===== config.mk =====
export PLATFORM = ihp-sg13g2
export DESIGN_NAME = contador_cronometro
export DESIGN_NICKNAME = d
export VERILOG_FILES = /design/src/rtl/cronometro_pkg.sv /design/src/rtl/contador_cronometro_digito_bcd.sv /design/src/rtl/contador_cronometro.sv
export SDC_FILE = /design/constraint.sdc
export NUM_CORES = 1
export LEC_CHECK = 0
export ABC_AREA = 1
export ABC_CLOCK_PERIOD_IN_PS = 1000
export BUFFER_PORTS_ARGS = -buffer_cell sg13g2_buf_2
export CORE_MARGIN = 20
export CORE_UTILIZATION = 52
export CTS_CLUSTER_SIZE = 7
export DETAILED_ROUTE_END_ITERATION = 8
export PLACE_DENSITY_LB_ADDON = 0.1
export SYNTH_ARGS = -nofsm -noshare
export SYNTH_HDL_FRONTEND = slang
export SYNTH_SLANG_ARGS = --single-unit

===== constraint.sdc =====
create_clock -name clock -period 1 [get_ports clock]
set_input_delay 0 -clock clock [delete_from_list [all_inputs] [get_ports clock]]
set_output_delay 0 -clock clock [all_outputs]
set_load 0.005 [all_outputs]

===== src/rtl/cronometro_pkg.sv =====
// Shared definitions for the stopwatch counting core.
package cronometro_pkg;

  typedef enum logic [1:0] {
    ZERADO   = 2'd0,
    CONTANDO = 2'd1,
    PAUSADO  = 2'd2,
    PARADO   = 2'd3
  } estado_t;

  localparam logic [3:0] BCD_MAX = 4'd9;
  localparam int         DIGITS  = 4;

endpackage


===== src/rtl/contador_cronometro_digito_bcd.sv =====
// One BCD decade: wraps 9 -> 0 and emits a carry on that wrap.
module digito_bcd
  import cronometro_pkg::*;
(
  input  logic       clock,
  input  logic       resetn,
  input  logic       clr,
  input  logic       inc,
  output logic [3:0] digit,
  output logic       carry_out
);

  assign carry_out = inc && (digit == BCD_MAX);

  // Digit register: clear has priority over increment.
  always_ff @(posedge clock or negedge resetn) begin
    if (!resetn) begin
      digit <= 4'd0;
    end else if (clr) begin
      digit <= 4'd0;
    end else if (inc) begin
      digit <= (digit == BCD_MAX) ? 4'd0 : digit + 4'd1;
    end
  end

endmodule


===== src/rtl/contador_cronometro.sv =====
// Stopwatch core: tick prescaler, mode FSM, 4-digit BCD chain and lap display.
//
// state    | meaning
// ZERADO   | cleared, waiting for a run command
// CONTANDO | counting, display shows live count
// PAUSADO  | counting, display frozen on lap value
// PARADO   | counting stopped, value held
module contador_cronometro
  import cronometro_pkg::*;
#(
  parameter int DIV = 50000
) (
  input  logic       clock,
  input  logic       resetn,
  input  logic       resetC,
  input  logic       contarC,
  input  logic       pausarC,
  input  logic       pararC,
  output logic [3:0] num_ms,
  output logic [3:0] num_cs,
  output logic [3:0] num_ds,
  output logic [3:0] num_us,
  output logic [3:0] disp_ms,
  output logic [3:0] disp_cs,
  output logic [3:0] disp_ds,
  output logic [3:0] disp_us,
  output logic [1:0] estado,
  output logic       satur
);

  localparam int PW = $clog2(DIV);

  estado_t state, state_next;
  logic    run, show_lap, tick;
  logic [PW-1:0] presc;
  logic [DIGITS-1:0][3:0] num_vec, lap_vec, disp_vec;
  logic [DIGITS:0] carry;
  logic carry_unused;

  // State register.
  always_ff @(posedge clock or negedge resetn) begin
    if (!resetn) state <= ZERADO;
    else         state <= state_next;
  end

  // Next state: highest-priority asserted command decides; ignored commands hold.
  always_comb begin
    state_next = state;
    if (resetC) begin
      state_next = ZERADO;
    end else if (pararC) begin
      if (state != ZERADO) state_next = PARADO;
    end else if (pausarC) begin
      if (state == CONTANDO) state_next = PAUSADO;
    end else if (contarC) begin
      state_next = CONTANDO;
    end
  end

  // Mode decode from the current state.
  always_comb begin
    run      = 1'b0;
    show_lap = 1'b0;
    case (state)
      CONTANDO: run = 1'b1;
      PAUSADO: begin
        run      = 1'b1;
        show_lap = 1'b1;
      end
      default: ;
    endcase
  end

  assign tick = run && (presc == PW'(DIV - 1));

  // Prescaler: free-runs while counting, holds when stopped, zero when cleared.
  always_ff @(posedge clock or negedge resetn) begin
    if (!resetn) begin
      presc <= '0;
    end else if (resetC || state == ZERADO) begin
      presc <= '0;
    end else if (run) begin
      presc <= tick ? '0 : presc + PW'(1);
    end
  end

  // Saturation suppresses the increment at the bottom of the chain.
  assign satur    = (num_vec == {DIGITS{BCD_MAX}});
  assign carry[0] = tick && !satur;

  genvar i;
  generate
    for (i = 0; i < DIGITS; i++) begin : g_dig
      digito_bcd u_dig (
        .clock     (clock),
        .resetn    (resetn),
        .clr       (resetC),
        .inc       (carry[i]),
        .digit     (num_vec[i]),
        .carry_out (carry[i+1])
      );
    end
  endgenerate

  // Saturation makes a carry out of the top decade impossible.
  assign carry_unused = carry[DIGITS];

  // Lap capture on the edge entering PAUSADO, using the pre-increment count.
  always_ff @(posedge clock or negedge resetn) begin
    if (!resetn) begin
      lap_vec <= '0;
    end else if (state == CONTANDO && state_next == PAUSADO) begin
      lap_vec <= num_vec;
    end
  end

  assign disp_vec = show_lap ? lap_vec : num_vec;

  assign num_us  = num_vec[0];
  assign num_ds  = num_vec[1];
  assign num_cs  = num_vec[2];
  assign num_ms  = num_vec[3];
  assign disp_us = disp_vec[0];
  assign disp_ds = disp_vec[1];
  assign disp_cs = disp_vec[2];
  assign disp_ms = disp_vec[3];
  assign estado  = state;

endmodule


* Word level (Yosys, flattened, before mapping)
Cells that the tools add are included.
Storage, ports and cells: bits in registers 50, input port bits 6
Operators by class: mux-type cells 24, reduce and logical (&&, ||, !) cells 16, eq/ne operators 9, add/sub/neg operators 5
Operators with widths (count):
- $mux 16 | 4
- $mux 4 | 12
- $eq 16x16->1 const B | 2
- $add 16x1->16 const B | 1
- $add 4x1->4 const B | 4
- $eq 4x4->1 const B | 4
- $mux 2 | 6
- $reduce_bool 2->1 | 6
- $logic_and 1x1->1 | 6
- $eq 2x2->1 const B | 2
- $eq 2x1->1 const B | 1
- $logic_not 2->1 | 1
- $mux 1 | 2
- $reduce_or 2->1 | 1
- $logic_not 1->1 | 1
- $logic_or 1x1->1 | 1

* Longest topological paths before layout
Gate-level depths: netlist of the first run.
depth in word-level cells 10, depth in mapped cells 11, mapped depth without buffers 11

* By module
Synthesis of the first run repeated with hierarchy kept, for this count alone.
Unflattened totals: cell total of the unflattened synthesis 352, area total of the unflattened synthesis 4951.4 um2
Modules (own cells, without submodules):
- contador_cronometro | times used 1, area an instance 3267.7 um2, sequential area each 1665.6 um2, cells each 232
- digito_bcd | times used 4, area an instance 420.9 um2, sequential area each 196.0 um2, cells each 30

* Least setup slack after synthesis of the first run
No wires, ideal clock.
path type flip-flop to flip-flop, start point register g_dig[2].u_dig.digit[0], end point register g_dig[1].u_dig.digit[0], stages on the path, launching flop included 9, path buffers 0, slack -0.063 ns, arrival time 0.935 ns, cell sequence dfrbpq_1 inv_1 nor4_2 nand3_1 nand2_1 nand2_2 nand2_2 nand2_1 o21ai_1
On the way: word-level cells in the longest chain between the ends 5
RTL lines:
- from (decl) | line contador_cronometro_digito_bcd.sv:9 | output logic [3:0] digit,
- from (signal assigned) | line contador_cronometro_digito_bcd.sv:22 | digit <= (digit == BCD_MAX) ? 4'd0 : digit + 4'd1;
- $eq 16x16->1 | line contador_cronometro.sv:88 | assign satur = (num_vec == {DIGITS{BCD_MAX}});
- $logic_not 1->1 | line contador_cronometro.sv:89 | assign carry[0] = tick && !satur;
- $logic_and 1x1->1 | line contador_cronometro.sv:89
- $logic_and 1x1->1 | line contador_cronometro_digito_bcd.sv:13 | assign carry_out = inc && (digit == BCD_MAX);
- $reduce_bool 2->1 (no line)
- to (signal assigned) | line contador_cronometro_digito_bcd.sv:22
- to (decl) | line contador_cronometro_digito_bcd.sv:9
Every way passes these cells. A chain may end at the register's enable or synchronous reset.

* Worst setup path after layout of the first run
start point register presc[2], end point register g_dig[1].u_dig.digit[3]
On the way: word-level cells in the longest chain between the ends 5
RTL lines:
- from (decl) | line contador_cronometro.sv:35 | logic [PW-1:0] presc;
- from (signal assigned) | line contador_cronometro.sv:83 | presc <= tick ? '0 : presc + PW'(1);
- $eq 16x16->1 | line contador_cronometro.sv:74 | assign tick = run && (presc == PW'(DIV - 1));
- $logic_and 1x1->1 | line contador_cronometro.sv:74
- $logic_and 1x1->1 | line contador_cronometro.sv:89
- $logic_and 1x1->1 | line contador_cronometro_digito_bcd.sv:13
- $reduce_bool 2->1 (no line)
Every way passes these cells.

==> key figures, run 1 <==
Drt
  • DRT Pass-1 Iters: 4
  • Post-route ant nets: 0
  • Vias: between 2,000 and 3,000
  • Avg Vias per Cell: around 5.7
  • Total Wirelength: between 10,000 and 15,000 um
  • DRC viols: 0
  • 1st-iter DRT viols: 201
  • Avg WL per Cell: ~22 um

Job
  • Max cap viols: 0

Synth
  • Distinct cells, synth: 23
  • Synth Cell Area: 4892 sq um
  • Register area share after synthesis: 0.5007
  • Largest cells by area after synthesis: dfrbpq_1 (50%), nand2_1 (9.6%), a21oi_1 (6.9%)
  • Post-synth top area share: 0.5007
  • Syn Inst Count: 347
  • YS warnings: 1
  • Net count after synthesis: 353
  • Yosys top cell by area: dfrbpq_1
  • #FFs+latches synth: 50
  • Syn avg cell area: ~14 sq um

GRT
  • Largest net degree at the start of global routing: 9
  • Initial antenna violation count: 0
  • First-pass GRT wire length: roughly 17,000 um
  • Gr ovfl total: 0
  • GRT Resource Usage Total: 0.07896
  • Vias in the first global route: ~2,800

Worst setup path
  • Setup CP Type: reg2reg
  • Slowest stage cell, crit path: dfrbpq_2
  • Crit-path max cell delay: around 0.19 ns
  • Worst-path maximum fanout: 8
  • Worst Setup End Kind: register
  • Most used cell, CP: nand2_2
  • Flop2flop setup slack: -0.19 ns
  • Worst EP arrival: ~1.3 ns
  • CP Launch Type: register
  • Worst EP required: around 1.1 ns
  • CP Cell Sequence: nand3_1 -> nor2_2 -> nand2_2 -> nor2_2 -> buf_2 -> nand2_2 -> nand2_2 -> nand2_2 -> o21ai_1

Placement
  • Port buffer count: 40
  • Place WS: -0.2313 ns
  • Routability-driven placement congestion ratio: around 0.52
  • DP Area: approximately 6000 sq um
  • Detailed placer's ending HPWL: 7967 um

Layout
  • Layout net count: ~530
  • Commonest non-fill, non-tap cell in the layout: buf_1
  • Area occupied by multi-input gates: roughly 2400 sq um
  • # fillers: between 300 and 400
  • N_diodes: 0
  • Design area: about 7000 sq um
  • Area grow syn2layout: 40.54%
  • Commonest cells after routing, fill and taps aside: buf_1 (102), buf_2 (52), nand2_1 (51), inv_1 (38), dfrbpq_1 (32)
  • Register area: between 2000 and 2500 sq um
  • Proportion of layout cells with a drive suffix above 1: 0.3378

Floorplanning
  • Die Area: between 15,000 and 20,000 sq um
  • Die span in x: ~140 um
  • IO Pins: 41
  • Well tap count: 0
  • Starting Density: 0.5589
  • Row Count: 24
  • Die Y: between 100 and 150 um
  • Core Region: just under 9000 sq um

STA
  • Fin. max-slew vios: 0
  • Final setup vio count: 46
  • Post-Route Skew: roughly 0.0069 ns
  • Max-fanout violation count: 0
  • Relative slew margins: 0.9128
  • Hold Worst Slack: around 0.038 ns
  • Final Hold Viols: 0
  • Slew @ Worst Pin: 0.2185 ns
  • Worst Setup Slack, final: -0.1908 ns
  • RSZ-0062 raised after global routing: true
  • Tcrit/Tclk final: 1.191
  • Tmin final: ~1.2 ns
  • Fmax: roughly 840 MHz

Clock tree
  • Htree depth: 3
  • CTS tree: done
  • Number of buffers created by CTS: 9
  • Root buf cell: buf_4
  • CTS Sinks: 50
  • Worst-path clk slew: ~0.05 ns
  • Clock buffer depth: 2
  • Worst skew pair latency: between 0.2 and 0.25 ns

Min path
  • Type of the most critical hold path: in2reg

Power
  • Total power: approximately 4.3 mW
  • Power Density: 627.2 nW/um^2
  • VDD IR-drop max: approximately 11 mV
  • Leakage power: 160.8 nW

Status
  • Status: finished, violations left
  • Failing checks: setup timing
==> registers in the layout, summed over array words and instances, names as in the netlist <==
register           count
estado                 2
presc                 16
lap_vec               16
g_dig.u_dig.digit     16
==> report_power, final <==
group / switching [mW] / internal [mW]
Sequential: 0.0506 / 2.85
Clock: 0.466 / 0.362
Combinational: 0.321 / 0.259
==> logic make-up after synthesis <==
kind of cell | share of synthesized area
buffers and inverters | 0.07047
xor gates and xnor gates | 0.01187
AOI/OAI and AO/OA | 0.1276
and+or+nand+nor | 0.2893
DFF | 0.5007
==> synthesized netlist by cell type <==
cell type,number
a21o_1,2
a21oi_1,37
and3_1,1
buf_1,4
buf_2,2
buf_4,3
dfrbpq_1,50
inv_1,40
inv_2,5
nand2_1,65
nand2_2,6
nand2b_1,9
nand3_1,27
nand4_1,7
nor2_1,38
nor2_2,4
nor2b_1,4
nor3_1,7
nor4_1,2
nor4_2,1
o21ai_1,29
xnor2_1,3
xor2_1,1
==> routing by layer <==
metal   wire, um  part of all wire  GRT usage  vias up
Metal1         -                 -          -     1524
Metal2      6312              0.56     0.2166     1338
Metal3      4474              0.39     0.1124      101
Metal4       571             0.050          0        0
Metal5         0                 0          0        -
==> layout make-up <==
cell class                 count  share of cell area
clock buffer                  10             0.02006
clock inverter                 6            0.004751
inverter                      45             0.04223
multi-input combinational    243              0.3434
sequential                    50              0.3610
timing repair buffer         170              0.2286
==> critical path, delay by kind of cell (launching register included) <==
kind	cells	cell delay [ns]
flops	1	0.19
buf+inv	1	0.10
compound gates	1	0.11
simple gates	7	0.64
==> worst paths after layout <==
path,from,end,cells past startpoint
worst max-delay path,presc[2]$_DFFE_PN0P_,g_dig[1].u_dig.digit[3]$_DFFE_PN0P_,9
min in group asynchronous,resetn,g_dig[0].u_dig.digit[1]$_DFFE_PN0P_,2
worst min-delay path,resetC,estado[1]$_DFF_PN0_,4
max in group asynchronous,resetn,lap_vec[14]$_DFFE_PN0P_,3
worst max register to register,presc[2]$_DFFE_PN0P_,g_dig[1].u_dig.digit[3]$_DFFE_PN0P_,9
worst min register to register,lap_vec[0]$_DFFE_PN0P_,lap_vec[0]$_DFFE_PN0P_,2
==> per-stage QoR <==
step                        util  std cells  setup TNS [ns]
after floorplan                -        347         -0.4396
after global placement    0.6818        476          -3.425
after detailed placement  0.6818        476          -4.782
after CTS                 0.7411        518          -3.489
after global routing      0.7854        524          -10.30
final                     0.7854        524          -4.922
==> repair_timing <==
action	CTS	global route
setup endpoints to repair	60	62
endpoints found under the hold margin	1	0
pin swaps	19	20
setup buffers	28	12
hold buffers	1	0
resized for setup	43	64
Power figures use the tool's default switching activity.
==> run 2: changes to the inputs <==
--- a/config.mk
+++ b/config.mk
@@ -10,6 +10,7 @@
 export BUFFER_PORTS_ARGS = -buffer_cell sg13g2_buf_2
 export CORE_MARGIN = 20
 export CORE_UTILIZATION = 52
+export CTS_BUF_LIST = sg13g2_buf_4 sg13g2_buf_8 sg13g2_buf_16
 export CTS_CLUSTER_SIZE = 7
 export DETAILED_ROUTE_END_ITERATION = 8
 export PLACE_DENSITY_LB_ADDON = 0.1
==> run 2 against run 1 <==
Net effect: the run still ends with setup timing unresolved; flip-flop and latch count did not move; non-clock buffer count did not move; register-to-register slack barely moved; design area barely moved; clock power fell by 0.6%; sequential power barely moved; utilization barely moved; die area did not move.
==> key figures, run 2 (synthesized netlist as in run 1, its figures left out) <==
Placement
  • Place WS: -0.2313 ns (unchanged)
  • DP Area: 5968 sq um (unchanged)
  • Detailed placer's ending HPWL: 7967 um (unchanged)
  • Port buffer count: 40 (unchanged)
  • Routability-driven placement congestion ratio: 0.5190 (unchanged)

STA
  • Final Hold Viols: 0 (unchanged)
  • Fin. max-slew vios: 0 (unchanged)
  • Post-Route Skew: 0.008044 ns (+0.001153 ns)
  • Max-fanout violation count: 0 (unchanged)
  • Slew @ Worst Pin: 0.2185 ns (unchanged)
  • RSZ-0062 raised after global routing: true
  • Fmax: 840.4 MHz (about the same)
  • Setup TNS: -4.876 ns (+0.04602 ns)
  • Final setup vio count: 46 (unchanged)
  • Tmin final: 1.190 ns (-0.0008580 ns)
  • Worst Setup Slack, final: -0.1899 ns (+0.0008580 ns)
  • Relative slew margins: 0.9128 (unchanged)
  • Tcrit/Tclk final: 1.190 (about the same)

Status
  • Failing checks: setup timing
  • Status: finished, violations left

Layout
  • Largest registers: g_dig.u_dig.digit (16), lap_vec (16), presc (16)
  • Layout net count: 525 (unchanged)
  • Area grow syn2layout: 40.50% (about the same)
  • Commonest non-fill, non-tap cell in the layout: buf_1
  • N_diodes: 0 (unchanged)
  • Final core utilization: 0.7852 (about the same)
  • Proportion of layout cells with a drive suffix above 1: 0.3378 (unchanged)
  • Design area: 6873 sq um (about the same)
  • # fillers: 394 (+0.25%)
  • Commonest cells after routing, fill and taps aside: buf_1 (101), buf_2 (52), nand2_1 (51), inv_1 (39), dfrbpq_1 (32)

Floorplanning
  • Core Region: 8753 sq um (unchanged)
  • Row Count: 24 (unchanged)
  • IO Pins: 41 (unchanged)
  • Die Area: 18,770 sq um (unchanged)
  • Starting Density: 0.5589 (unchanged)
  • Die span in x: 137.0 um (unchanged)
  • Well tap count: 0 (unchanged)
  • Die Y: 137.0 um (unchanged)

Worst setup path
  • Worst EP arrival: 1.29 ns (about the same)
  • Setup CP Type: reg2reg
  • CP startpoint: presc[2]$_DFFE_PN0P_
  • CP Launch Type: register
  • Flop2flop setup slack: -0.19 ns (about the same)
  • Worst-path maximum fanout: 8 (unchanged)
  • R2R Path Start: presc[2]$_DFFE_PN0P_
  • Worst EP required: 1.10 ns (about the same)
  • Worst Setup End Kind: register

Clock tree
  • Worst-path clk slew: 0.05 ns (about the same)
  • Worst skew pair latency: 0.24 ns (about the same)
  • Htree depth: 3 (unchanged)
  • CTS tree: done
  • Clock buffer depth: 2 (unchanged)
  • Root buf cell: buf_4
  • Number of buffers created by CTS: 9 (unchanged)
  • CTS Sinks: 50 (unchanged)

Power
  • VDD IR-drop max: 11.40 mV (about the same)
  • P_int: 3.465 mW (-0.24%)
  • Power Density: 626.5 nW/um^2 (-0.10%)
  • Clk pwr share: 0.191 (about the same)
  • Flop pwr share: 0.674 (about the same)
  • Logic pwr share: 0.135 (about the same)
  • NetSw: 0.8410 mW (+0.34%)
  • Leakage power: 160.7 nW (about the same)
  • Switching Fraction: 0.1953 (+0.0009020)
  • Total power: 4.306 mW (-0.13%)

Drt
  • Metal2 wire length: 6290 um (-0.35%)
  • DRC viols: 0 (unchanged)
  • Total Wirelength: 11,360 um (about the same)
  • Vias: 2,970 (+0.24%)
  • Metal4 WL: 595 um (+4.2%)
  • 1st-iter DRT viols: 201 (unchanged)
  • Avg Vias per Cell: 5.668 (+0.24%)
  • Metal3 wire length: 4469 um (-0.11%)
  • DRT Pass-1 Iters: 4 (unchanged)
  • Post-route ant nets: 0 (unchanged)
  • Avg WL per Cell: 21.67 um (about the same)

GRT
  • Initial antenna violation count: 0 (unchanged)
  • GRT Resource Usage Total: 0.07896 (unchanged)
  • Vias in the first global route: 2,838 (unchanged)
  • Gr ovfl total: 0 (unchanged)
  • Largest net degree at the start of global routing: 9 (unchanged)
  • First-pass GRT wire length: 17,140 um (unchanged)

Min path
  • Type of the most critical hold path: in2reg
  • HP Start: resetC

Job
  • Max cap viols: 0 (unchanged)
-- run 2: area by class of cell --
type	instances	area [sq um]	share of cell area
Multi-Input combinational cell	243	2361	0.3435
Sequential cell	50	2482	0.3611
Clock inverter	7	38.10	0.005544
Timing Repair Buffer	170	1571	0.2286
Clock buffer	9	130.6	0.01901
Inverter	45	290.3	0.04224
-- run 2: what timing repair did --
action                                  4_1_cts  5_1_grt
setup buffers                                28       12
hold endpoints to repair                      1        0
endpoints found under the setup margin       60       62
gates resized for setup                      43       64
pin swaps                                    19       20
hold buffers                                  1        0
-- run 2: power by group through the flow --
| stage | sequential, mW | combinational (mW) | clock [mW] |
|---|---|---|---|
| 3_5_place_dp | 2.93 | 0.459 | 0 |
| 3_3_place_gp | 2.92 | 0.448 | 0 |
| 4_1_cts | 2.89 | 0.498 | 0.849 |
| 6_report | 2.90 | 0.580 | 0.823 |
| 2_1_floorplan | 2.94 | 0.207 | 0 |
| 5_1_grt | 2.90 | 0.640 | 0.917 |
-- run 2: per-layer routing --
layer / share of wire / global-route usage / vias up
Metal5: 0 / 0 / -
Metal4: 0.052 / 0 / 0
Metal3: 0.39 / 0.1124 / 105
Metal2: 0.55 / 0.2166 / 1341
Metal1: - / - / 1524
-- run 2: final timing paths --
| path | to | cells after the start |
|---|---|---|
| hold reg to reg | lap_vec[0]$_DFFE_PN0P_ | 2 |
| min in group asynchronous | g_dig[0].u_dig.digit[1]$_DFFE_PN0P_ | 2 |
| setup / recovery | g_dig[1].u_dig.digit[3]$_DFFE_PN0P_ | 9 |
| max in group asynchronous | lap_vec[14]$_DFFE_PN0P_ | 3 |
| hold / removal | estado[1]$_DFF_PN0_ | 4 |
| setup reg to reg | g_dig[1].u_dig.digit[3]$_DFFE_PN0P_ | 9 |
-- run 2: metrics by stage --
stage,hold WS (ns),instances
2_1_floorplan,0.09701,347
3_3_place_gp,0.2263,476
3_5_place_dp,0.2408,476
4_1_cts,0.01610,518
5_1_grt,0.02054,524
6_report,0.03452,524
-- run 2: critical path, stage by stage (launching register included) --
cell and delay, ns:
dfrbpq_2 0.19, nand3_1 0.12, nor2_2 0.11, nand2_2 0.08, nor2_2 0.08, buf_2 0.10, nand2_2 0.06, nand2_2 0.04
nand2_2 0.15, o21ai_1 0.11
==> run 3: changes to the inputs <==
--- a/config.mk
+++ b/config.mk
@@ -14,6 +14,7 @@
 export CTS_CLUSTER_SIZE = 7
 export DETAILED_ROUTE_END_ITERATION = 8
 export PLACE_DENSITY_LB_ADDON = 0.1
+export REMOVE_ABC_BUFFERS = 1
 export SYNTH_ARGS = -nofsm -noshare
 export SYNTH_HDL_FRONTEND = slang
 export SYNTH_SLANG_ARGS = --single-unit
==> run 3 against run 2 <==
Net effect: the run still ends with setup timing unresolved; critical path depth shrank 1; combinational power grew 13%; non-clock buffer count grew 11; fmax shrank 2.7%; sequential share of layout area shrank 1.5 points; wire length shrank 2.7%; power grew 1.1%; utilization grew 2.7 points; clock skew shrank 0.0024 ns; hold slack gained 0.038 ns; critical path type unchanged; largest cell class unchanged; largest power group unchanged; highest routed layer unchanged.
==> key figures, run 3 (synthesized netlist as in run 1, its figures left out) <==
Layout
  • N_diodes: 0 (unchanged)
  • # fillers: 344 (-13%)
  • Area grow syn2layout: 45.29%
  • Area occupied by multi-input gates: 2371 sq um (+0.46%)
  • Register area: 2457 sq um (-1.0%)
  • Proportion of layout cells with a drive suffix above 1: 0.3240 (-0.01382)
  • Layout net count: 536 (+2.1%)
  • Commonest cells after routing, fill and taps aside: buf_1 (101), buf_2 (60), nand2_1 (53), dfrbpq_1 (46), inv_1 (40)
  • Largest registers: g_dig.u_dig.digit (16), lap_vec (16), presc (16)
  • Design area: 7107 sq um (+3.4%)
  • Final core utilization: 0.8120 (+0.02674)
  • Commonest non-fill, non-tap cell in the layout: buf_1

Worst setup path
  • CP startpoint: presc[0]$_DFFE_PN0P_
  • Worst EP arrival: 1.33 ns (+0.04 ns)
  • Reg-to-reg critical path endpoint: g_dig[2].u_dig.digit[3]$_DFFE_PN0P_
  • R2R Path Start: presc[0]$_DFFE_PN0P_
  • Worst EP required: 1.11 ns (about the same)
  • Worst Setup End Kind: register
  • CP Launch Type: register
  • Flop2flop setup slack: -0.22 ns (-0.03 ns)
  • Worst-path maximum fanout: 8 (unchanged)
  • Worst reg2reg path depth: 8 (-1)
  • Setup CP Type: reg2reg

Power
  • Flop pwr share: 0.664 (-0.010)
  • Clk pwr share: 0.186 (-0.005)
  • Power Density: 612.3 nW/um^2 (-2.3%)
  • Logic pwr share: 0.150 (+0.015)
  • Leakage power: 158.2 nW (-1.5%)
  • NetSw: 0.8396 mW (-0.16%)
  • P_int: 3.512 mW (+1.4%)
  • VDD IR-drop max: 5.419 mV (-52%)
  • Switching Fraction: 0.1929 (-0.002367)
  • Total power: 4.352 mW (+1.1%)

Floorplanning
  • Core Region: 8753 sq um (unchanged)
  • Die Area: 18,770 sq um (unchanged)
  • Die Y: 137.0 um (unchanged)
  • IO Pins: 41 (unchanged)
  • Row Count: 24 (unchanged)
  • Well tap count: 0 (unchanged)
  • Starting Density: 0.5589 (unchanged)
  • Die span in x: 137.0 um (unchanged)

Status
  • Failing checks: setup timing
  • Status: finished, violations left

Drt
  • DRT Pass-1 Iters: 4 (unchanged)
  • Post-route ant nets: 0 (unchanged)
  • Vias: 2,888 (-2.8%)
  • Avg Vias per Cell: 5.408 (-4.6%)
  • DRC viols: 0 (unchanged)
  • 1st-iter DRT viols: 141 (-30%)
  • Total Wirelength: 11,050 um (-2.7%)
  • Avg WL per Cell: 20.68 um (-4.6%)

Clock tree
  • Htree depth: 3 (unchanged)
  • CTS Sinks: 50 (unchanged)
  • Number of buffers created by CTS: 9 (unchanged)
  • Worst skew pair latency: 0.23 ns (about the same)
  • CTS tree: done
  • Clock buffer depth: 2 (unchanged)
  • Root buf cell: buf_4
  • Worst-path clk slew: 0.05 ns (about the same)

Placement
  • Port buffer count: 40 (unchanged)
  • DP Area: 6000 sq um (+0.55%)
  • Detailed placer's ending HPWL: 7550 um (-5.2%)
  • Routability-driven placement congestion ratio: 0.5088 (-2.0%)

Min path
  • HP Start: resetC
  • Type of the most critical hold path: in2reg
  • Hold EP: g_dig[1].u_dig.digit[2]$_DFFE_PN0P_
  • Worst hold path cell count: 4 (unchanged)

STA
  • Tmin final: 1.223 ns (+0.03291 ns)
  • Setup TNS: -8.419 ns (-3.543 ns)
  • Fin. max-slew vios: 0 (unchanged)
  • Tcrit/Tclk final: 1.223 (+0.03291)
  • Post-Route Skew: 0.005643 ns (-0.002402 ns)
  • Slew @ Worst Pin: 0.2428 ns (+0.02426 ns)
  • Final Hold Viols: 0 (unchanged)
  • Relative slew margins: 0.9032 (-0.009674)
  • Fmax: 817.8 MHz (-2.7%)
  • Final setup vio count: 63 (+37%)
  • Max-fanout violation count: 0 (unchanged)
  • Worst Setup Slack, final: -0.2229 ns (-0.03291 ns)
  • Hold Worst Slack: 0.07283 ns (+0.03832 ns)
  • RSZ-0062 raised after global routing: true

GRT
  • Largest net degree at the start of global routing: 9 (unchanged)
  • First-pass GRT wire length: 16,670 um (-2.8%)
  • GRT Resource Usage Total: 0.07542 (-0.003541)
  • Gr ovfl total: 0 (unchanged)
  • Vias in the first global route: 2,844 (+0.21%)
  • Initial antenna violation count: 0 (unchanged)

Job
  • Max cap viols: 0 (unchanged)
==> run 3: cell count changes in the layout (fill, tap and decap cells not counted), moves of 2 or more <==
cell      before  now
nand2_2       20   18
a21oi_1       22   24
buf_2         52   60
buf_8         13   10
inv_4          3    1
buf_16         0    6
nand2_1       51   53
a21oi_2       15   13
nor2_2        24   29
dfrbpq_2      18    4
nor2_1        18   13
dfrbpq_1      32   46
==> run 3: area by class of cell <==
| class | instances | share of cell area |
|---|---|---|
| Clock inverter | 6 | 0.004595 |
| Inverter | 45 | 0.03778 |
| Multi-Input combinational cell | 243 | 0.3337 |
| Timing Repair Buffer | 181 | 0.2599 |
| Clock buffer | 9 | 0.01838 |
| Sequential cell | 50 | 0.3457 |
==> run 3: repair_timing <==
| action | in CTS | in global routing |
|---|---|---|
| hold buffers | 2 | 0 |
| setup buffers | 24 | 18 |
| pin swaps | 9 | 23 |
| endpoints found under the setup margin | 63 | 62 |
| hold endpoints to repair | 2 | 0 |
| gates resized for setup | 47 | 72 |
==> run 3: metrics by stage <==
step	setup slack [ns]	std cells
2_1_floorplan	-0.7778	338
3_3_place_gp	-0.1015	482
3_5_place_dp	-0.1498	482
4_1_cts	-0.1480	523
5_1_grt	-0.2901	534
6_report	-0.2229	534
==> run 3: worst max path at each step <==
stage,end,cells after the start
after floorplan,lap_vec[0]$_DFFE_PN0P_,6
after global placement,presc[1]$_DFFE_PN0P_,10
after detailed placement,g_dig[0].u_dig.digit[3]$_DFFE_PN0P_,9
after CTS,g_dig[2].u_dig.digit[2]$_DFFE_PN0P_,8
after global routing,g_dig[2].u_dig.digit[3]$_DFFE_PN0P_,9
final,g_dig[2].u_dig.digit[3]$_DFFE_PN0P_,8
==> run 3: metal layers <==
layer	wire, um	vias to the layer above	GRT usage
Metal4	272	0	0.002203
Metal2	6220	1287	0.1902
Metal3	4552	56	0.1183
Metal1	-	1545	-
Metal5	0	-	0
==> run 3: worst max-delay path, cell delays in order (launching register included) <==
cell and delay [ns]:
dfrbpq_1 0.20, nand3_1 0.13, nor2_2 0.11, nand2_2 0.08, nor2_2 0.11, nand3_1 0.17
nand2_2 0.14, nand3_1 0.10, nand2_1 0.05
==> run 3: power by group through the flow <==
stage	Combinational, mW	Sequential, mW	Clock [mW]
after global placement	0.462	2.91	0
after global routing	0.715	2.89	0.878
after CTS	0.550	2.88	0.811
after detailed placement	0.469	2.92	0
after floorplan	0.195	2.93	0
final	0.654	2.89	0.810
